$ cat src/rtl/clk_pkg.sv
// Shared types and defaults for the clock-source switch sequencer.
// Holds the sequencer state encoding, default timing and a width helper.
package clk_pkg;

  typedef enum logic [2:0] {
    ST_RUN,
    ST_BLANK,
    ST_WAIT_LOCK,
    ST_SWITCH,
    ST_SETTLE
  } state_e;

  localparam int DEF_NUM_SRC       = 4;
  localparam int DEF_SEL_W         = 2;
  localparam int DEF_LOCK_FILT     = 16;
  localparam int DEF_BLANK_CYCLES  = 8;
  localparam int DEF_SETTLE_CYCLES = 64;
  localparam int DEF_LOCK_TMO      = 65535;

  // Bits needed to hold values 0..value-1.
  function automatic int clog2(input int value);
    int res;
    res = 0;
    while ((32'd1 << res) < value) res++;
    return res;
  endfunction

endpackage

$ cat src/rtl/lock_filt.sv
// Lock filter for one clock source: 2-FF synchroniser followed by a saturating
// counter that must see LOCK_FILT consecutive high cycles before reporting lock.
module lock_filt
  import clk_pkg::*;
#(
  parameter int LOCK_FILT = DEF_LOCK_FILT
) (
  input  logic clk,
  input  logic reset,
  input  logic raw_i,
  output logic locked_o
);

  localparam int                CNT_W   = clog2(LOCK_FILT + 1);
  localparam logic [CNT_W-1:0]  CNT_MAX = CNT_W'(LOCK_FILT);

  logic [1:0]       sync_q;
  logic [CNT_W-1:0] cnt_q, cnt_d;

  // NOTE: every path assigns cnt_d because of the default first line; without it
  // the combinational block would infer a latch.
  always_comb begin
    cnt_d = cnt_q;
    if (!sync_q[1])            cnt_d = '0;
    else if (cnt_q != CNT_MAX) cnt_d = cnt_q + 1'b1;
  end

  // NOTE: non-blocking assignments so both synchroniser stages sample the
  // pre-edge values; blocking here would collapse the two flops into one.
  always_ff @(posedge clk or posedge reset) begin
    if (reset) begin
      sync_q <= '0;
      cnt_q  <= '0;
    end else begin
      sync_q <= {sync_q[0], raw_i};
      cnt_q  <= cnt_d;
    end
  end

  assign locked_o = (cnt_q == CNT_MAX);

endmodule

$ cat src/rtl/clksw_seq.sv
// Clock-source switch sequencer: blanks video, waits for the target PLL to lock,
// moves the glitch-free mux select, lets it settle, then releases video.
module clksw_seq
  import clk_pkg::*;
#(
  parameter int NUM_SRC       = DEF_NUM_SRC,
  parameter int SEL_W         = DEF_SEL_W,
  parameter int LOCK_FILT     = DEF_LOCK_FILT,
  parameter int BLANK_CYCLES  = DEF_BLANK_CYCLES,
  parameter int SETTLE_CYCLES = DEF_SETTLE_CYCLES,
  parameter int LOCK_TMO      = DEF_LOCK_TMO
) (
  input  logic               clk,
  input  logic               reset,
  input  logic [SEL_W-1:0]   mode_req,
  input  logic [NUM_SRC-1:0] src_locked,
  output logic [SEL_W-1:0]   clk_sel,
  output logic [SEL_W-1:0]   cur_mode,
  output logic               vid_blank,
  output logic               vid_rst,
  output logic               busy,
  output logic               err_tmo,
  output logic               err_badreq
);

  localparam int CNT_MAX_V = (SETTLE_CYCLES > BLANK_CYCLES) ? SETTLE_CYCLES : BLANK_CYCLES;
  localparam int CNT_W     = clog2(CNT_MAX_V + 1);
  localparam int TMO_W     = clog2(LOCK_TMO + 1);

  localparam logic [CNT_W-1:0] BLANK_LAST  = CNT_W'(BLANK_CYCLES - 1);
  localparam logic [CNT_W-1:0] SETTLE_LAST = CNT_W'(SETTLE_CYCLES - 1);
  localparam logic [TMO_W-1:0] TMO_MAX     = TMO_W'(LOCK_TMO);
  localparam logic [SEL_W:0]   NUM_SRC_W   = (SEL_W + 1)'(NUM_SRC);

  logic [NUM_SRC-1:0]      locked_f;
  logic [2**SEL_W-1:0]     locked_pad;
  logic                    req_valid, req_bad;

  state_e                  state_q;
  logic [SEL_W-1:0]        target_q, clk_sel_q, cur_mode_q;
  logic [CNT_W-1:0]        cnt_q;
  logic [TMO_W-1:0]        tmo_q;
  logic                    vid_blank_q, vid_rst_q, busy_q;
  logic                    err_tmo_q, err_badreq_q, bad_q;

  for (genvar i = 0; i < NUM_SRC; i++) begin : g_filt
    lock_filt #(.LOCK_FILT(LOCK_FILT)) u_filt (
      .clk      (clk),
      .reset    (reset),
      .raw_i    (src_locked[i]),
      .locked_o (locked_f[i])
    );
  end

  // Pad to the full select range so any select value indexes a defined bit.
  always_comb begin
    locked_pad              = '0;
    locked_pad[NUM_SRC-1:0] = locked_f;
  end

  assign req_valid = ({1'b0, mode_req} < NUM_SRC_W);
  assign req_bad   = !req_valid;

  always_ff @(posedge clk or posedge reset) begin
    if (reset) begin
      state_q      <= ST_WAIT_LOCK;
      target_q     <= '0;
      clk_sel_q    <= '0;
      cur_mode_q   <= '0;
      cnt_q        <= '0;
      tmo_q        <= '0;
      vid_blank_q  <= 1'b1;
      vid_rst_q    <= 1'b1;
      busy_q       <= 1'b1;
      err_tmo_q    <= 1'b0;
      err_badreq_q <= 1'b0;
      bad_q        <= 1'b0;
    end else begin
      err_badreq_q <= 1'b0;
      bad_q        <= 1'b0;
      case (state_q)
        ST_RUN: begin
          vid_blank_q <= 1'b0;
          vid_rst_q   <= 1'b0;
          busy_q      <= 1'b0;
          bad_q       <= req_bad;
          // Lock loss outranks a new request: retry the current source.
          if (!locked_pad[cur_mode_q] || (req_valid && mode_req != cur_mode_q)) begin
            state_q     <= ST_BLANK;
            target_q    <= locked_pad[cur_mode_q] ? mode_req : cur_mode_q;
            cnt_q       <= '0;
            vid_blank_q <= 1'b1;
            vid_rst_q   <= 1'b1;
            busy_q      <= 1'b1;
          end else if (req_bad && !bad_q) begin
            err_badreq_q <= 1'b1;
          end
        end
        ST_BLANK: begin
          if (cnt_q == BLANK_LAST) begin
            state_q <= ST_WAIT_LOCK;
            cnt_q   <= '0;
            tmo_q   <= '0;
          end else begin
            cnt_q <= cnt_q + 1'b1;
          end
        end
        ST_WAIT_LOCK: begin
          if (locked_pad[target_q]) begin
            state_q <= ST_SWITCH;
          end else if (tmo_q == TMO_MAX) begin
            err_tmo_q <= 1'b1;
            target_q  <= '0;
            tmo_q     <= '0;
          end else begin
            tmo_q <= tmo_q + 1'b1;
          end
        end
        ST_SWITCH: begin
          clk_sel_q <= target_q;
          cnt_q     <= '0;
          state_q   <= ST_SETTLE;
        end
        ST_SETTLE: begin
          if (!locked_pad[target_q]) begin
            state_q <= ST_BLANK;
            cnt_q   <= '0;
          end else if (cnt_q == SETTLE_LAST) begin
            cur_mode_q <= target_q;
            state_q    <= ST_RUN;
          end else begin
            cnt_q <= cnt_q + 1'b1;
          end
        end
        default: state_q <= ST_WAIT_LOCK;
      endcase
    end
  end

  assign clk_sel    = clk_sel_q;
  assign cur_mode   = cur_mode_q;
  assign vid_blank  = vid_blank_q;
  assign vid_rst    = vid_rst_q;
  assign busy       = busy_q;
  assign err_tmo    = err_tmo_q;
  assign err_badreq = err_badreq_q;

endmodule

$ cat config.mk
export PLATFORM = asap7
export DESIGN_NAME = clksw_seq
export DESIGN_NICKNAME = d
export VERILOG_FILES = /design/src/rtl/clk_pkg.sv /design/src/rtl/lock_filt.sv /design/src/rtl/clksw_seq.sv
export SDC_FILE = /design/constraint.sdc
export NUM_CORES = 1
export LEC_CHECK = 0
export ABC_AREA = 1
export BUFFER_PORTS_ARGS = -buffer_cell BUFx3_ASAP7_75t_R
export CORE_MARGIN = 1
export CORE_UTILIZATION = 60
export CORNER = TC
export CTS_BUF_LIST = BUFx16f_ASAP7_75t_R
export DETAILED_ROUTE_END_ITERATION = 12
export GPL_ROUTABILITY_DRIVEN = 0
export PLACE_DENSITY_LB_ADDON = 0.25
export SLEW_MARGIN = 40
export SYNTH_ARGS = -nofsm -noshare
export SYNTH_HDL_FRONTEND = slang
export SYNTH_SLANG_ARGS = --single-unit
$ cat constraint.sdc
# times in ps, capacitances in fF
create_clock -name clk -period 490 [get_ports clk]
set_input_delay 24.5 -clock clk [delete_from_list [all_inputs] [get_ports clk]]
set_output_delay 24.5 -clock clk [all_outputs]
set_load 0.5 [all_outputs]
==> flow_summary.yaml <==
drt:
  final_antenna_net_count: 0
  drc: 0
  drt_wl_total_um: 860
  top_layer: "M5"
  wire_per_inst_um: 1.52
  vias: 3545
  wl_m4_um: 53
  viasPerCell: 6.29
  route.m3.wl_um: 464
  wl_m2_um: 318
  drt_iter0_markers: 29
  drt-pass1-iter-count: 2
sta:
  post-route-min-period_ps: 365
  setup_tns_ps: 0
  fmax_mhz: 2740
  rsz0062_at_grt: "false"
  hold_violations: 0
  drv_slew: 0
  worstMarginPinSlew_ps: 173
  fin_worst_skew_ps: 4.34
  period_share: 0.745
  setup_violations: 0
  slew_headroom: 0.459
worst_setup_path:
  path_class: "register to register"
  cp_num_buf_inv: 3
  slowest_delay_ps: 85
  required_ps: 516
  path_common_cell: "INVx1"
  cp.arrival_ps: 391
  critPathMaxFanout: 12
  cp-start-kind: "register"
  crit_path_end_kind: "register"
  worstPathCellList: "INVx2, AND3x1, INVx1, AOI21x1, INVx1, OR3x1, NAND2x1"
  cpMaxStageDelayCell: "DFFASRHQNx1"
  cpLargestDelayFamily: "buffers and inverters"
floorplan:
  fp.dieW_um: 11.7
  dieArea_sq_um: 137
  rows: 35
  die_y_um: 11.7
  initial_core_util: 0.620
  design.portCount: 17
  core_area_sq_um: 90.8
power_and_ir_drop:
  internal_power_mw: 0.292
  clkPwrFrac: 0.411
  p_leak_nw: 49.0
  finalPower_mw: 0.510
  ir_drop_mv: 3.88
  powerDensity_nw_per_um2: 7820
  p_sw_frac: 0.428
  pwr-share-comb: 0.338
  switchingPower_mw: 0.219
  seq_power_share: 0.251
synth:
  ys_ff_latch: 62
  yosys.cell_types.count: 32
  synth_flop_cell: "DFFASRHQNx1"
  syn_inst: 404
  synth_area_leaders: "DFFASRHQNx1 (42%), OAI21x1 (10%), NAND2x1 (6.5%)"
  synth_top_area_cell: "DFFASRHQNx1"
  synth.most_common_cell: "DFFASRHQNx1"
  synth_area_per_cell_sq_um: 0.139
  async_reset_ff_frac: 1.00
  yosysSeqAreaShare: 0.417
  yosys_warnings: 1
  synth_top_cell_area_share: 0.417
  synth_common_cells: "DFFASRHQNx1 (62), INVx1 (55), OAI21x1 (50), NAND2x1 (42), NOR2x1 (37)"
  synth_area_sq_um: 56.3
cells_and_area:
  drive_gt1_frac: 0.204
  nets: 497
  stdcell_area_sq_um: 65.3
  diodes: 0
  final_cells: 564
  nFillCells: 461
  area_growth_pct: 15.9
placed_design:
  portBuffers: 15
  hpwl_um: 658
  post-place-cells: 540
  dpl-instance-area_sq_um: 61.2
run:
  cap_violations: 0
cts:
  clkTransAtPathRegs_ps: 11
  htreeDepth: 3
  clk_latency_ps: 48
  clkSinkCount: 62
  cts_buffer_depth: 2
  tritoncts: "built"
  postCtsSetupRepairBufs: 0
  cts_root_buf: "BUFx16f"
  cts-buffers-inserted: 9
worst_hold_path:
  hp-class: "input port to register"
outcome:
  status: "finished clean"
grt:
  first_global_vias: 3388
  grt_util_all_layers: 0.0834
  grt_overflow_total: 0
  grt_max_degree: 34
  grt_pass1_wl_mm: 1.49
layout by cell type (no fill, tap or decap), drive strengths merged, types with 2 or more instances in the layout:
| cell | n |
|---|---|
| NAND3 | 12 |
| OA211 | 4 |
| AND2 | 8 |
| NOR2 | 41 |
| BUF | 33 |
| OR4 | 2 |
| XNOR2 | 4 |
| OR3 | 12 |
| NAND2 | 53 |
| INV | 70 |
| AO21 | 19 |
| TIEHI | 62 |
| DFFASRHQN | 62 |
| AND3 | 23 |
| AOI21 | 16 |
| OAI21 | 50 |
| OA21 | 11 |
| XOR2 | 8 |
flip-flops by register name (all words and copies together), names as in the netlist:
register / cells
clk_sel: 2
state_q: 3
busy: 1
tmo_q: 16
cur_mode: 2
g_filt.u_filt.sync_q: 8
target_q: 2
g_filt.u_filt.cnt_q: 20
err_tmo: 1
cnt_q: 7
kinds of logic (layout without fill, tap and decap cells):
kind of cell	after synthesis	in the layout	synth area share
other	2	63	0.00155
buffers and inverters	74	103	0.0743
XOR/XNOR	12	12	0.0342
AND/OR/NAND/NOR	153	153	0.276
AO/OA/AOI/OAI	101	101	0.197
flip-flops	62	62	0.417
layout make-up:
| cell class | instances | area, sq um | share of cell area |
|---|---|---|---|
| Clock inverter | 7 | 0.612 | 0.00938 |
| Multi-Input combinational cell | 266 | 28.6 | 0.438 |
| Tap cell | 70 | 2.04 | 0.0313 |
| Tie cell | 63 | 2.76 | 0.0422 |
| Sequential cell | 62 | 23.5 | 0.360 |
| Inverter | 63 | 2.93 | 0.0449 |
| Timing Repair Buffer | 24 | 1.98 | 0.0304 |
| Clock buffer | 9 | 2.89 | 0.0442 |
power by group through the flow:
stage	clock network, mW	logic, mW	registers (mW)
2_1_floorplan	0	0.183	0.125
4_1_cts	0.211	0.173	0.128
3_5_place_dp	0	0.172	0.130
3_3_place_gp	0	0.170	0.129
6_report	0.210	0.173	0.128
5_1_grt	0.216	0.182	0.129
what timing repair did:
action | 4_1_cts | 5_1_grt
hold buffers | 8 | 0
gates resized for setup | 0 | 0
hold endpoints to repair | 4 | 0
path summary, 6_finish.rpt:
path	from	end	slack [ps]	cells past startpoint
worst min-delay path	mode_req[1]	target_q[1]	2	3
min in group asynchronous	reset	g_filt[0].u_filt.sync_q[1]	3	2
worst min register to register	g_filt[1].u_filt.sync_q[0]	g_filt[1].u_filt.sync_q[1]	45	1
max in group asynchronous	reset	cnt_q[4]	372	3
worst max register to register	state_q[1]	tmo_q[1]	125	7
worst max-delay path	state_q[1]	tmo_q[1]	125	7
worst min-delay path, delay by kind of cell:
| kind | cells | cell delay (ps) |
|---|---|---|
| AO/OA/AOI/OAI | 2 | 21 |
| buffers and inverters | 1 | 16 |
through the flow:
stage                util  hold WS, ps  worst slack (ps)
floorplan               -         14.1               197
global placement    0.674         28.5               139
detailed placement  0.674         28.6               129
CTS                 0.719         2.52               128
global route        0.719         1.64               112
finish              0.719         2.35               125
layer usage:
metal	vias to the layer above	GRT usage
M1	1405	-
M2	2003	0.182
M3	112	0.179
M4	25	0.0176
M5	0	0.0274
M6	0	0
M7	-	0
No activity file was read; power rests on OpenSTA's default activity.
